<file path="config.mk">
export PLATFORM = ihp-sg13g2
export DESIGN_NAME = pn_sort_pipe
export DESIGN_NICKNAME = d
export VERILOG_FILES = /design/src/rtl/pn_sort_pipe.sv
export SDC_FILE = /design/constraint.sdc
export NUM_CORES = 1
export LEC_CHECK = 0
export BUFFER_PORTS_ARGS = -buffer_cell sg13g2_buf_2
export CAP_MARGIN = 30
export CORE_MARGIN = 30
export CORE_UTILIZATION = 40
export CTS_CLUSTER_DIAMETER = 30
export DETAILED_ROUTE_END_ITERATION = 12
export PLACE_DENSITY = 0.65
export RECOVER_POWER = 25
export REMOVE_ABC_BUFFERS = 1
export SLEW_MARGIN = 20
export SYNTH_ARGS = -nofsm -noshare
export SYNTH_HDL_FRONTEND = slang
export SYNTH_SLANG_ARGS = --single-unit
export TNS_END_PERCENT = 50
</file>
<file path="constraint.sdc">
create_clock -name clk -period 3.1 [get_ports clk]
set_input_delay 0.155 -clock clk [delete_from_list [all_inputs] [get_ports clk]]
set_output_delay 0.155 -clock clk [all_outputs]
set_load 0.01 [all_outputs]
</file>
<file path="src/rtl/pn_sort_pipe.sv">
// Pipelined compare-and-swap permutation network for the deflection path.
// Winner (smallest key) exits on port 0; global stall, alternating tie-break, swap statistic.
module pn_sort_pipe #(
  parameter int NUM_PORTS  = 4,
  parameter int WIDTH_TIME = 8,
  parameter int WIDTH_DATA = 32,
  parameter int WIDTH_CNT  = 16
) (
  input  logic                             clk,
  input  logic                             reset_n,
  input  logic                             stall,
  input  logic                             clr_stats,
  input  logic [NUM_PORTS*WIDTH_TIME-1:0]  in_time,
  input  logic [NUM_PORTS*WIDTH_DATA-1:0]  in_data,
  output logic [NUM_PORTS*WIDTH_TIME-1:0]  out_time,
  output logic [NUM_PORTS*WIDTH_DATA-1:0]  out_data,
  output logic                             mode,
  output logic [WIDTH_CNT-1:0]             swap_cnt
);

  localparam int S  = (NUM_PORTS > 2) ? $clog2(NUM_PORTS) : 1;
  localparam int SW = WIDTH_CNT + 4;

  logic [WIDTH_TIME-1:0] time_q [S][NUM_PORTS];
  logic [WIDTH_TIME-1:0] time_d [S][NUM_PORTS];
  logic [WIDTH_DATA-1:0] data_q [S][NUM_PORTS];
  logic [WIDTH_DATA-1:0] data_d [S][NUM_PORTS];
  logic                  mode_q, mode_d;
  logic [WIDTH_CNT-1:0]  cnt_q, cnt_d;
  logic [SW-1:0]         nswap, cnt_sum;
  logic [WIDTH_TIME-1:0] tmp_t;
  logic [WIDTH_DATA-1:0] tmp_d;

  function automatic int partner(input int i, input int s);
    return i ^ (1 << (S - 1 - s));
  endfunction

  // Empty slots (time 0) rank last; on an equal key the real flit beats the empty one.
  function automatic logic do_swap(input logic [WIDTH_TIME-1:0] ti,
                                   input logic [WIDTH_TIME-1:0] tj,
                                   input logic m);
    logic [WIDTH_TIME-1:0] ki, kj;
    ki = (ti == '0) ? '1 : ti;
    kj = (tj == '0) ? '1 : tj;
    if (kj < ki) return 1'b1;
    if (ki < kj) return 1'b0;
    if (ti != '0 && tj != '0) return m;
    return (ti == '0) && (tj != '0);
  endfunction

  always_comb begin
    nswap = '0;
    tmp_t = '0;
    tmp_d = '0;
    for (int i = 0; i < NUM_PORTS; i++) begin
      time_d[0][i] = in_time[i*WIDTH_TIME +: WIDTH_TIME];
      data_d[0][i] = in_data[i*WIDTH_DATA +: WIDTH_DATA];
    end
    for (int s = 1; s < S; s++) begin
      for (int i = 0; i < NUM_PORTS; i++) begin
        time_d[s][i] = time_q[s-1][i];
        data_d[s][i] = data_q[s-1][i];
      end
    end
    // Pairs within a stage are disjoint, so swapping in place is safe.
    for (int s = 0; s < S; s++) begin
      for (int i = 0; i < NUM_PORTS; i++) begin
        if (partner(i, s) > i) begin
          if (do_swap(time_d[s][i], time_d[s][partner(i, s)], mode_q)) begin
            tmp_t                    = time_d[s][i];
            tmp_d                    = data_d[s][i];
            time_d[s][i]             = time_d[s][partner(i, s)];
            data_d[s][i]             = data_d[s][partner(i, s)];
            time_d[s][partner(i, s)] = tmp_t;
            data_d[s][partner(i, s)] = tmp_d;
            nswap                    = nswap + SW'(1);
          end
        end
      end
    end
  end

  always_comb begin
    mode_d  = stall ? mode_q : ~mode_q;
    cnt_sum = SW'(cnt_q) + nswap;
    if (clr_stats)
      cnt_d = '0;
    else if (stall)
      cnt_d = cnt_q;
    else if (cnt_sum > SW'({WIDTH_CNT{1'b1}}))
      cnt_d = '1;
    else
      cnt_d = cnt_sum[WIDTH_CNT-1:0];
  end

  always_ff @(posedge clk or negedge reset_n) begin
    if (!reset_n) begin
      time_q <= '{default: '0};
      data_q <= '{default: '0};
      mode_q <= 1'b0;
      cnt_q  <= '0;
    end else begin
      mode_q <= mode_d;
      cnt_q  <= cnt_d;
      if (!stall) begin
        time_q <= time_d;
        data_q <= data_d;
      end
    end
  end

  for (genvar p = 0; p < NUM_PORTS; p++) begin : g_out
    assign out_time[p*WIDTH_TIME +: WIDTH_TIME] = time_q[S-1][p];
    assign out_data[p*WIDTH_DATA +: WIDTH_DATA] = data_q[S-1][p];
  end

  assign mode     = mode_q;
  assign swap_cnt = cnt_q;

endmodule

</file>
<file path="ihp-sg13g2_excerpts/config.mk">
# Some lines of ihp-sg13g2/config.mk
# A value set with ?= is a default, which the design's own settings replace.
export DONT_USE_CELLS += \
sg13g2_lgcp_1 \
sg13g2_sighold \
sg13g2_slgcp_1 \
sg13g2_dfrbp_2
export IO_PLACER_V ?= Metal2
export IO_PLACER_H ?= Metal3
export CORE_MARGIN ?= 17.5
export PLACE_DENSITY ?= 0.65
export MIN_ROUTING_LAYER    ?= Metal2
export MAX_ROUTING_LAYER    ?= Metal5
</file>
<file path="ihp-sg13g2_excerpts/tech.lef">
# Some lines of ihp-sg13g2/lef/sg13g2_tech.lef
LAYER Metal2
  TYPE ROUTING ;
  DIRECTION VERTICAL ;
  PITCH 0.48 ;
  WIDTH 0.20 ;
END Metal2
LAYER Metal3
  TYPE ROUTING ;
  DIRECTION HORIZONTAL ;
  PITCH 0.42 ;
  WIDTH 0.20 ;
END Metal3
LAYER Metal4
  TYPE ROUTING ;
  DIRECTION VERTICAL ;
  PITCH 0.48 ;
  WIDTH 0.20 ;
END Metal4
LAYER Metal5
  TYPE ROUTING ;
  DIRECTION HORIZONTAL ;
  PITCH 0.42 ;
  WIDTH 0.20 ;
END Metal5
# Some lines of ihp-sg13g2/lef/sg13g2_stdcell.lef
SITE CoreSite
  CLASS CORE ;
  SIZE 0.48 BY 3.78 ;
END CoreSite
</file>
<file path="ihp-sg13g2_excerpts/setRC.tcl">
# Some lines of ihp-sg13g2/setRC.tcl
# kohm/um and pF/um, for estimates until the routed wires are extracted.
set_layer_rc -layer Metal2 -resistance 2.53519E-03 -capacitance 1.69121E-04
set_layer_rc -layer Metal3 -resistance 1.54329E-03 -capacitance 1.82832E-04
set_layer_rc -layer Metal4 -resistance 6.31424E-04 -capacitance 1.66454E-04
set_layer_rc -layer Metal5 -resistance 6.84051E-04 -capacitance 8.57431E-05
set_wire_rc -signal -resistance 2.07259E-03 -capacitance 1.73072E-04
set_wire_rc -clock -resistance 2.48603E-03 -capacitance 1.44812E-04
</file>
<file path="ihp-sg13g2_excerpts/cells.lib">
/* Parts of the Liberty data used for synthesis and timing (excerpt, values as in the source).
   Cells: for some kinds of gate, the type with the most instances after synthesis (run 1). It also
   covers part of the worst setup path after synthesis (run 1). Delay tables are given for some arcs
   of that path, cut to the rows and columns near its slews and loads. Where several tables fit an
   arc's edges, the slowest sets its delay; tables that set no delay on this path are left out.
   Everything else is left out. */
/* ihp-sg13g2/lib/sg13g2_stdcell_typ_1p20V_25C.lib */
library (sg13g2_stdcell_typ_1p20V_25C) {
  delay_model : table_lookup;
  capacitive_load_unit (1,pf);
  leakage_power_unit : "1pW";
  time_unit : "1ns";
  voltage_unit : "1V";
  nom_temperature : 25;
  nom_voltage : 1.2;
  operating_conditions (sg13g2_stdcell_typ_1p20V_25C) {
    process : 1;
    temperature : 25;
    voltage : 1.2;
  }
  lu_table_template (TIMING_DELAY_7x7ds1) {
    variable_1 : input_net_transition;
    variable_2 : total_output_net_capacitance;
  }
  cell (sg13g2_a21oi_1) {
    area : 9.072;
    cell_leakage_power : 114.477;
    pin (Y) {
      direction : "output";
      function : "!((A1*A2)+B1)";
    }
    pin (A1) {
      direction : "input";
      capacitance : 0.00301392;
    }
    pin (A2) {
      direction : "input";
      capacitance : 0.00304949;
    }
    pin (B1) {
      direction : "input";
      capacitance : 0.00287829;
    }
  }
  cell (sg13g2_and4_1) {
    area : 14.5152;
    pin (X) {
      direction : "output";
      function : "(A*B*C*D)";
      timing () {
        related_pin : "C";
        timing_sense : positive_unate;
        timing_type : combinational;
        cell_fall (TIMING_DELAY_7x7ds1) {
          index_1 ("0.0186, 0.0966, 0.174");
          index_2 ("0.001, 0.0234");
          values ( \
            "0.072987, 0.131599", \
            "0.111721, 0.171103", \
            "0.138432, 0.19938" \
          );
        }
      }
    }
    pin (A) {
      direction : "input";
      capacitance : 0.00236977;
    }
    pin (B) {
      direction : "input";
      capacitance : 0.00249579;
    }
    pin (C) {
      direction : "input";
      capacitance : 0.00249119;
    }
    pin (D) {
      direction : "input";
      capacitance : 0.00249915;
    }
  }
  cell (sg13g2_buf_1) {
    area : 7.2576;
    cell_leakage_power : 110.317;
    pin (X) {
      direction : "output";
      function : "A";
    }
    pin (A) {
      direction : "input";
      capacitance : 0.00226339;
    }
  }
  cell (sg13g2_buf_4) {
    area : 14.5152;
    pin (X) {
      direction : "output";
      function : "A";
      timing () {
        related_pin : "A";
        timing_sense : positive_unate;
        timing_type : combinational;
        cell_rise (TIMING_DELAY_7x7ds1) {
          index_1 ("0.0186, 0.0966");
          index_2 ("0.001, 0.0936, 0.156");
          values ( \
            "0.0708627, 0.146472, 0.190494", \
            "0.112562, 0.189354, 0.233147" \
          );
        }
      }
    }
    pin (A) {
      direction : "input";
      capacitance : 0.00370215;
    }
  }
  cell (sg13g2_dfrbpq_1) {
    area : 48.9888;
    cell_leakage_power : 510.516;
    pin (Q) {
      direction : "output";
      function : "IQ";
    }
    pin (CLK) {
      direction : "input";
      capacitance : 0.00276968;
    }
    pin (D) {
      direction : "input";
      capacitance : 0.00141962;
    }
    pin (RESET_B) {
      direction : "input";
      capacitance : 0.00508666;
    }
    ff (IQ,IQN) {
      clear : "RESET_B'";
      clocked_on : "CLK";
      next_state : "D";
    }
  }
  cell (sg13g2_mux2_1) {
    area : 18.144;
    cell_leakage_power : 246.339;
    pin (X) {
      direction : "output";
      function : "(!S*A0)+(S*A1)";
      timing () {
        related_pin : "S";
        timing_sense : negative_unate;
        timing_type : combinational;
        when : "(A0 * !A1)";
        cell_fall (TIMING_DELAY_7x7ds1) {
          index_1 ("0.0186, 0.0966");
          index_2 ("0.001, 0.0234, 0.039");
          values ( \
            "0.138607, 0.204684, 0.240811", \
            "0.171992, 0.237997, 0.274246" \
          );
        }
      }
    }
    pin (A0) {
      direction : "input";
      capacitance : 0.00278055;
    }
    pin (A1) {
      direction : "input";
      capacitance : 0.00288461;
    }
    pin (S) {
      direction : "input";
      capacitance : 0.00505031;
    }
  }
  cell (sg13g2_nor4_2) {
    area : 21.7728;
    pin (Y) {
      direction : "output";
      function : "!(A+B+C+D)";
      timing () {
        related_pin : "A";
        timing_sense : negative_unate;
        timing_type : combinational;
        cell_rise (TIMING_DELAY_7x7ds1) {
          index_1 ("0.0186, 0.0966, 0.174");
          index_2 ("0.001, 0.0468, 0.078");
          values ( \
            "0.111204, 0.386114, 0.570494", \
            "0.13666, 0.41212, 0.597162", \
            "0.153314, 0.431654, 0.616906" \
          );
        }
      }
    }
    pin (A) {
      direction : "input";
      capacitance : 0.00575888;
    }
    pin (B) {
      direction : "input";
      capacitance : 0.00571716;
    }
    pin (C) {
      direction : "input";
      capacitance : 0.00567206;
    }
    pin (D) {
      direction : "input";
      capacitance : 0.00553397;
    }
  }
  cell (sg13g2_o21ai_1) {
    area : 9.072;
    cell_leakage_power : 126.64;
    pin (Y) {
      direction : "output";
      function : "!((A1+A2)*B1)";
    }
    pin (A1) {
      direction : "input";
      capacitance : 0.00337155;
    }
    pin (A2) {
      direction : "input";
      capacitance : 0.0033406;
    }
    pin (B1) {
      direction : "input";
      capacitance : 0.00320963;
    }
  }
}
</file>
The excerpt's cells in the synthesized netlist (run 1)
Cells by type: mux2_1 (number 587, area of all instances 10650.5 um^2); dfrbpq_1 (number 337, area of all instances 16509.2 um^2); buf_1 (number 269, area of all instances 1952.3 um^2); o21ai_1 (number 81, area of all instances 734.8 um^2); a21oi_1 (number 64, area of all instances 580.6 um^2); buf_4 (number 20, area of all instances 290.3 um^2); and4_1 (number 10, area of all instances 145.2 um^2); nor4_2 (number 8, area of all instances 174.2 um^2); types not in the excerpt (25) (number 364, area of all instances 3354.4 um^2); all cells (number 1740, area of all instances 34391.5 um^2).

Slew, load and delay along the worst setup path after synthesis (run 1)
Ideal clock, no wire load.

Kind: input to register. Input arrival: 0.1550 ns.

Arc by arc: buf_4 (timing arc A to X, transitions fall to fall, input transition 0.0000 ns, fanout 4, load capacitance 0.0170 pF, arc delay 0.0646 ns, arrival at the output 0.2196 ns); nor4_2 (timing arc A to Y, transitions fall to rise, input transition 0.0274 ns, fanout 5, load capacitance 0.0209 pF, arc delay 0.2338 ns, arrival at the output 0.4534 ns); and2_1 (timing arc B to X, transitions rise to rise, input transition 0.2342 ns, fanout 1, load capacitance 0.0039 pF, arc delay 0.1438 ns, arrival at the output 0.5972 ns); buf_4 (timing arc A to X, transitions rise to rise, input transition 0.0352 ns, fanout 7, load capacitance 0.0228 pF, arc delay 0.0976 ns, arrival at the output 0.6948 ns); a22oi_1 (timing arc A2 to Y, transitions rise to fall, input transition 0.0405 ns, fanout 1, load capacitance 0.0027 pF, arc delay 0.0643 ns, arrival at the output 0.7591 ns); a21o_1 (timing arc A1 to X, transitions fall to fall, input transition 0.0493 ns, fanout 2, load capacitance 0.0058 pF, arc delay 0.1174 ns, arrival at the output 0.8765 ns); a21o_1 (timing arc A2 to X, transitions fall to fall, input transition 0.0359 ns, fanout 1, load capacitance 0.0030 pF, arc delay 0.1131 ns, arrival at the output 0.9897 ns); a221oi_1 (timing arc B2 to Y, transitions fall to rise, input transition 0.0280 ns, fanout 3, load capacitance 0.0122 pF, arc delay 0.2112 ns, arrival at the output 1.2008 ns); nor2_2 (timing arc B to Y, transitions rise to fall, input transition 0.2203 ns, fanout 1, load capacitance 0.0036 pF, arc delay 0.0603 ns, arrival at the output 1.2612 ns); buf_4 (timing arc A to X, transitions fall to fall, input transition 0.0450 ns, fanout 5, load capacitance 0.0117 pF, arc delay 0.0826 ns, arrival at the output 1.3438 ns); a21o_1 (timing arc A2 to X, transitions fall to fall, input transition 0.0251 ns, fanout 1, load capacitance 0.0036 pF, arc delay 0.1105 ns, arrival at the output 1.4542 ns); buf_4 (timing arc A to X, transitions fall to fall, input transition 0.0294 ns, fanout 6, load capacitance 0.0156 pF, arc delay 0.0778 ns, arrival at the output 1.5320 ns); and4_1 (timing arc C to X, transitions fall to fall, input transition 0.0274 ns, fanout 1, load capacitance 0.0084 pF, arc delay 0.0968 ns, arrival at the output 1.6288 ns); buf_8 (timing arc A to X, transitions fall to fall, input transition 0.0402 ns, fanout 5, load capacitance 0.0201 pF, arc delay 0.0801 ns, arrival at the output 1.7089 ns); buf_8 (timing arc A to X, transitions fall to fall, input transition 0.0239 ns, fanout 10, load capacitance 0.0307 pF, arc delay 0.0760 ns, arrival at the output 1.7849 ns); o21ai_1 (timing arc A2 to Y, transitions fall to rise, input transition 0.0272 ns, fanout 1, load capacitance 0.0051 pF, arc delay 0.0907 ns, arrival at the output 1.8756 ns); mux2_1 (timing arc S to X, transitions rise to fall, input transition 0.0876 ns, fanout 1, load capacitance 0.0014 pF, arc delay 0.1694 ns, arrival at the output 2.0450 ns).

Arrival time: 2.0450 ns. Required time: 2.9782 ns. Path slack: 0.9331 ns.

==> results of run 1 <==
-- report_power, final --
group	switching (mW)	internal (mW)	total, mW
registers	0.567	7.39	7.96
logic	1.61	1.89	3.50
clock network	2.02	5.79	7.80
-- placed cells by master, fill, tap and decap left out --
cell type and instances:
sg13g2_mux2_1 587, sg13g2_dfrbpq_1 337, sg13g2_buf_2 319, sg13g2_buf_1 213, sg13g2_buf_16 116, sg13g2_o21ai_1 81
sg13g2_a21oi_1 64, sg13g2_inv_1 59, sg13g2_nand2_1 55, sg13g2_nor2_1 50, sg13g2_and2_1 27, sg13g2_inv_2 23
sg13g2_nor3_1 20, sg13g2_a221oi_1 19, sg13g2_a21o_1 15, sg13g2_nand2b_1 14, sg13g2_nor4_1 13, sg13g2_nor2b_1 13
sg13g2_buf_8 13, sg13g2_a22oi_1 12, sg13g2_or2_1 12, sg13g2_and4_1 10, sg13g2_nor4_2 8, sg13g2_or4_1 6
sg13g2_inv_4 6, sg13g2_and3_1 4, sg13g2_nand3_1 4, sg13g2_xnor2_1 4, sg13g2_nand2_2 4, sg13g2_nand4_1 4
sg13g2_a21oi_2 3, sg13g2_xor2_1 2, sg13g2_or3_1 2, sg13g2_buf_4 2, sg13g2_nand3b_1 1, sg13g2_nor2_2 1
sg13g2_dlygate4sd3_1 1
-- synth_stat cells, types with 14 or more instances --
cell type / count
sg13g2_and2_1: 27
sg13g2_buf_1: 269
sg13g2_buf_2: 36
sg13g2_mux2_1: 587
sg13g2_nor3_1: 20
sg13g2_o21ai_1: 81
sg13g2_a21oi_1: 64
sg13g2_a221oi_1: 19
sg13g2_nand2b_1: 14
sg13g2_a21o_1: 15
sg13g2_nor2_1: 50
sg13g2_dfrbpq_1: 337
sg13g2_nand2_1: 55
sg13g2_buf_4: 20
sg13g2_inv_1: 39
-- final cells by class --
cell class,instances,area (sq um)
clock buffers,129,5570
clock inverters,49,341
fillers,4653,43100
inverters,39,212
multi-input cells,1035,15000
flip-flops and latches,337,16500
repair buffers,535,4490
-- worst max-delay path by stage --
stage	from	endpoint	slack [ns]	depth (start not counted)
floorplan	in_time[20]	swap_cnt[10]	-3.51	10
global placement	time_q[45]	out_data[72]	0.46	12
detailed placement	time_q[45]	out_data[84]	0.42	12
CTS	time_q[40]	out_data[118]	0.44	12
global route	time_q[40]	out_data[84]	0.28	12
finish	time_q[45]	swap_cnt[8]	0.50	13
-- registers in the layout, summed over array words and instances, names as in the netlist --
name	flops
swap_cnt	16
time_q	32
out_data	128
mode	1
data_q	128
out_time	32
-- per-layer routing --
layer / wire, um / vias to the layer above
Metal3: 44900 / 226
Metal4: 1100 / 4
Metal2: 33200 / 6110
Metal1: - / 6931
Metal5: 3 / -
-- critical path: stages, from the launching register on --
cell and delay [ns]:
sg13g2_dfrbpq_1 0.23, sg13g2_or4_1 0.28, sg13g2_o21ai_1 0.16, sg13g2_a221oi_1 0.11, sg13g2_or4_1 0.17, sg13g2_a21oi_1 0.08
sg13g2_o21ai_1 0.20, sg13g2_and2_1 0.14, sg13g2_o21ai_1 0.24, sg13g2_and4_1 0.30, sg13g2_buf_1 0.20, sg13g2_buf_1 0.12
sg13g2_o21ai_1 0.06, sg13g2_a221oi_1 0.15
-- cell families (layout without fill, tap and decap cells) --
kind of cell / count (synthesis) / count (layout) / share of synthesized area [%]
buf+inv: 368 / 752 / 8.36
xor+xnor: 6 / 6 / 0.253
flops: 337 / 337 / 48.0
simple gates: 248 / 248 / 6.73
compound gates: 194 / 194 / 5.69
mux: 587 / 587 / 31.0
-- through the flow --
step | hold WS, ns | setup WS, ns | setup TNS [ns]
2_1_floorplan | 0.208 | -3.51 | -563.70
3_3_place_gp | 0.282 | 0.458 | 0
3_5_place_dp | 0.294 | 0.422 | 0
4_1_cts | 0.0205 | 0.442 | 0
5_1_grt | 0.0450 | 0.280 | 0
6_report | 0.108 | 0.501 | 0
==> run summary, run 1 <==
WORST SETUP PATH
---------------------------------------------------------------------------------
Terminus of the critical flop-to-flop path                            swap_cnt[8]
Launching element type of the critical path                             flip-flop
Worst setup slack for register-to-register paths                          0.50 ns
Data required time at the worst endpoint                                  3.28 ns
Source of the worst register-to-register timing path                   time_q[45]
Arrival time of the worst setup path                                      2.78 ns
Top fanout value on the critical path                                           8
Setup CP Type                                                          reg -> reg
Critical path endpoint category                                         flip-flop
Length in cells of the worst reg-to-reg path                                   13

FLOORPLAN
---------------------------------------------------------------------------------
Std cell rows                                                                  77
Number of ports placed on the die boundary                                    341
Tapcell count                                                                   0
Die area                                                             125000 sq um
Vertical die dimension                                                     353 um
Initial core utilization                                                    40.4%
Width of the die                                                           353 um
Placeable core region                                                 85200 sq um

PLACED DESIGN
---------------------------------------------------------------------------------
Number of port buffers                                                        340
HPWL after detailed placement                                            64200 um
Placed instance area                                                  36300 sq um
Post-placement cell count                                                    1945
Routability cong.                                                           0.601

CTS
---------------------------------------------------------------------------------
Hold Buf Count CTS                                                              1
Number of instances resized during post-cts repair                              0
Post-CTS setup buffers                                                          0
TritonCTS clock tree                                                        built
Worst-path clk slew                                                       0.02 ns
Total clock sinks                                                             337
Number of H-tree levels                                                         4
Clock Path Buffers                                                              3
Clk Latency, worst-skew pair                                              0.34 ns
CTS buffer count                                                              112
Root buffer cell                                                     sg13g2_buf_16

POWER AND IR DROP
---------------------------------------------------------------------------------
Post-layout power                                                         19.3 mW
Peak supply drop                                                        0.00538 V
Power density over the cells                                          457 nW/um^2
Static leakage                                                            3070 nW

STATUS
---------------------------------------------------------------------------------
Violations in the final reports                                      fanout limit
Outcome                                                              finished with violations

STA
---------------------------------------------------------------------------------
Final setup violating endpoints                                                 0
Count of endpoints failing hold in the final timing report                      0
Slew margin rel.                                                            79.2%
Setup repair after global routing missed its margin                         false
Final Max Slew Viols                                                            0
Top achievable clock speed                                              0.385 GHz
Final worst-path cycle share                                                83.8%
Slew @ Worst Pin                                                         0.521 ns
Number of max-fanout violations in the final report                             1
Worst Clk Skew                                                          0.0147 ns
Minimum period implied by the final worst setup slack                     2.60 ns

GLOBAL ROUTING
---------------------------------------------------------------------------------
Metal3 demand-to-capacity share in global routing                           16.7%
All-Layer GR Usage                                                          8.19%
Vias in the first global route                                              14.6k
First-pass GRT wire length                                              115000 um
Metal2 global-route usage                                                   15.8%
Global-route layer with the greatest usage                                 Metal3
Largest net degree at the start of global routing                              17
Global route overflow                                                           0
Global routing Metal4 resource utilization                                0.0703%
Initial antenna violation count                                                 0

ROUTE
---------------------------------------------------------------------------------
DR iter-0 viols                                                               569
Remaining DRCs                                                                  0
Vias per inst                                                                6.25
Wirelength per Cell                                                       37.3 um
Routed WL                                                                79200 um
Pre-Repair DR Iteration Count                                                   4
Via Count                                                                   13.3k
Antenna Violating Nets Remaining                                                0

WORST HOLD PATH
---------------------------------------------------------------------------------
Worst min path class                                                    in -> reg
Worst Hold Path Cells                                                           3
Hold path endpoint                                                    data_q[197]
Worst hold path startpoint                                           in_data[101]

RUN
---------------------------------------------------------------------------------
Maxcap violations                                                               0

LAYOUT
---------------------------------------------------------------------------------
Non-Filler Cell Area, Final                                           42100 sq um
Area growth from synthesis to layout                                        22.5%
Non-filler instance count after layout                                       2124
Number of nets in the final layout                                           2224
Proportion of layout cells with a drive suffix above 1                      23.3%
Final Core Density                                                          49.4%
Inserted Diodes                                                                 0

YOSYS
---------------------------------------------------------------------------------
Synth Cell Area                                                       34400 sq um
Unique masters post-synth                                                      33
Synth area leaders                                                   sg13g2_dfrbpq_1 (48%), sg13g2_mux2_1 (31%), sg13g2_buf_1 (5.7%), sg13g2_o21ai_1 (2.1%), sg13g2_a21oi_1 (1.7%)
Library cell occupying the most area in the post-synthesis netlist   sg13g2_dfrbpq_1
Warnings, synthesis                                                             1
Area share of the largest cell type after synthesis                         48.0%
Most common flop cell mapped by yosys                                sg13g2_dfrbpq_1
Instance count of the mapped netlist                                         1740
Sequential cell area fraction in the yosys report                           48.0%
Average cell area after synthesis                                      19.8 sq um
Number of flip-flops and latches in the synthesized netlist                   337

Power figures use the tool's default switching activity.
==> run 2: changes to the inputs <==
==> constraint.sdc (replaced) <==
create_clock -name clk -period 2.6 [get_ports clk]
set_input_delay 0.13 -clock clk [delete_from_list [all_inputs] [get_ports clk]]
set_output_delay 0.13 -clock clk [all_outputs]
set_load 0.01 [all_outputs]
==> run 2 against run 1 <==
Effect of this change: the flow still finishes with violations (fanout limit); final area grew 0.35%; sequential cell count did not move; register-to-register slack got worse by 0.20 ns; sequential power up 19%; worst hold slack got worse by 0.042 ns; worst setup slack worse by 0.20 ns; combinational power grew 20%; via count grew 0.17%; total power grew 19%; critical endpoint is now swap_cnt[2]; largest power group unchanged.
==> run summary, run 2 (synthesis gave the netlist of run 1 again) <==
FLOORPLAN
-------------------------------------------------------------------------
Tapcell count                                                           0
Std cell rows                                                          77
Placeable core region                                         85200 sq um
Die area                                                     125000 sq um
Number of ports placed on the die boundary                            341
Width of the die                                                   353 um
Initial core utilization                                            40.4%
Vertical die dimension                                             353 um

PLACED DESIGN
-------------------------------------------------------------------------
HPWL after detailed placement                                    64300 um
Number of port buffers                                                340
Routability cong.                                                   0.604
Post-placement cell count                                            1955
Placed instance area                                          36400 sq um

STA
-------------------------------------------------------------------------
Count of endpoints failing hold in the final timing report              0
Top achievable clock speed                                      0.435 GHz
Worst Clk Skew                                                  0.0136 ns
Final worst-path cycle share                                        88.3%
Final setup violating endpoints                                         0
Total negative slack                                                 0 ns
Final Max Slew Viols                                                    0
Setup repair after global routing missed its margin                 false
Minimum period implied by the final worst setup slack             2.30 ns
Final worst hold slack                                          0.0661 ns
Number of max-fanout violations in the final report                     1
Slew @ Worst Pin                                                 0.393 ns
Slew margin rel.                                                    84.3%

ROUTE
-------------------------------------------------------------------------
Wirelength per Cell                                               37.2 um
Remaining DRCs                                                          0
Antenna Violating Nets Remaining                                        0
Via Count                                                           13.3k
Vias per inst                                                        6.23
DR iter-0 viols                                                       562
Routed WL                                                        79400 um
Pre-Repair DR Iteration Count                                           5

POWER AND IR DROP
-------------------------------------------------------------------------
Peak supply drop                                                0.00625 V
Switching power summed over all nets                              4.99 mW
Sw Share                                                            21.8%
Internal                                                          17.9 mW
Register share of total power                                       41.3%
Power density over the cells                                  542 nW/um^2
Logic gate share of total power                                     18.4%
Post-layout power                                                 22.9 mW
Static leakage                                                    3060 nW
Power share of the clock group                                      40.3%

WORST SETUP PATH
-------------------------------------------------------------------------
Length in cells of the worst reg-to-reg path                           15
Launching element type of the critical path                     flip-flop
Source of the worst register-to-register timing path           time_q[45]
Data required time at the worst endpoint                          2.81 ns
Terminus of the critical flop-to-flop path                    swap_cnt[2]
Critical path endpoint category                                 flip-flop
Worst setup slack for register-to-register paths                  0.30 ns
Setup CP Type                                                  reg -> reg
Arrival time of the worst setup path                              2.51 ns
Top fanout value on the critical path                                   8

LAYOUT
-------------------------------------------------------------------------
Non-filler instance count after layout                               2133
Proportion of layout cells with a drive suffix above 1              23.9%
Inserted Diodes                                                         0
Number of fill cells in the layout                                   4626
Non-Filler Cell Area, Final                                   42300 sq um
Leading cell types in the layout, fill and taps excluded     sg13g2_mux2_1 (587), sg13g2_dfrbpq_1 (337), sg13g2_buf_2 (326), sg13g2_buf_1 (213), sg13g2_buf_16 (117)
Area growth from synthesis to layout                                22.9%
Commonest non-fill, non-tap cell in the layout               sg13g2_mux2_1
Number of nets in the final layout                                   2234

CTS
-------------------------------------------------------------------------
Clk Latency, worst-skew pair                                      0.34 ns
TritonCTS clock tree                                                built
Hold Buf Count CTS                                                      0
Worst-path clk slew                                               0.02 ns
Total clock sinks                                                     337
CTS buffer count                                                      110
Number of H-tree levels                                                 4
Clock Path Buffers                                                      3
Root buffer cell                                             sg13g2_buf_16

GLOBAL ROUTING
-------------------------------------------------------------------------
Largest net degree at the start of global routing                      17
All-Layer GR Usage                                                  8.16%
First-pass GRT wire length                                      115000 um
Global route overflow                                                   0
Initial antenna violation count                                         0
Vias in the first global route                                      14.5k

STATUS
-------------------------------------------------------------------------
Outcome                                                      finished with violations
Violations in the final reports                              fanout limit

WORST HOLD PATH
-------------------------------------------------------------------------
Worst hold path startpoint                                      clr_stats
Worst Hold Path Cells                                                   3
Worst min path class                                            in -> reg
Hold path endpoint                                            swap_cnt[6]

RUN
-------------------------------------------------------------------------
Maxcap violations                                                       0

run 2: layer usage:
layer / routed length (um) / track usage [%]
Metal5: 60 / 0
Metal4: 1250 / 0.124
Metal3: 45000 / 16.7
Metal2: 33100 / 15.6
run 2: how the worst max path moves through the flow:
stage / to / startpoint
3_3_place_gp: data_q[195] / in_time[26]
4_1_cts: swap_cnt[7] / time_q[45]
2_1_floorplan: swap_cnt[10] / in_time[20]
3_5_place_dp: data_q[236] / in_time[20]
5_1_grt: out_data[5] / time_q[54]
6_report: swap_cnt[2] / time_q[45]
run 2: worst max-delay path, cell delays in order (launching register included):
cell             delay (ns)
sg13g2_dfrbpq_1        0.22
sg13g2_or4_1           0.26
sg13g2_o21ai_1         0.14
sg13g2_a221oi_1        0.10
sg13g2_or4_1           0.17
sg13g2_a21oi_1         0.09
sg13g2_o21ai_1         0.09
sg13g2_buf_8           0.11
sg13g2_buf_1           0.09
sg13g2_and2_1          0.08
sg13g2_o21ai_1         0.12
sg13g2_and4_1          0.28
sg13g2_buf_8           0.13
sg13g2_buf_1           0.08
sg13g2_or3_1           0.08
sg13g2_and3_1          0.11
run 2: what timing repair did:
action | in CTS | in global routing
resized for setup | 0 | 0
endpoints found under the setup margin | 0 | 28
setup buffers | 0 | 3
run 2: layout make-up:
class	count	area (sq um)	area share (%)
clock buffer	125	5500	13.0
clock inverter	50	374	0.884
inverter	39	212	0.502
multi-input combinational	1035	15000	35.5
sequential	337	16500	39.1
timing repair buffer	547	4670	11.1
run 2: metrics by stage:
step	utilization (%)	setup slack, ns
after floorplan	-	-3.99
after global placement	42.7	0.0555
after detailed placement	42.7	0.0514
after CTS	49.6	0.160
after global routing	49.6	0.136
final	49.6	0.304
run 2: power groups by stage:
stage | registers (mW) | clock network, mW | logic, mW
3_5_place_dp | 9.52 | 0 | 4.25
6_report | 9.47 | 9.24 | 4.21
4_1_cts | 9.50 | 9.29 | 4.28
2_1_floorplan | 9.48 | 0 | 3.13
3_3_place_gp | 9.50 | 0 | 4.20
5_1_grt | 9.61 | 9.54 | 4.56
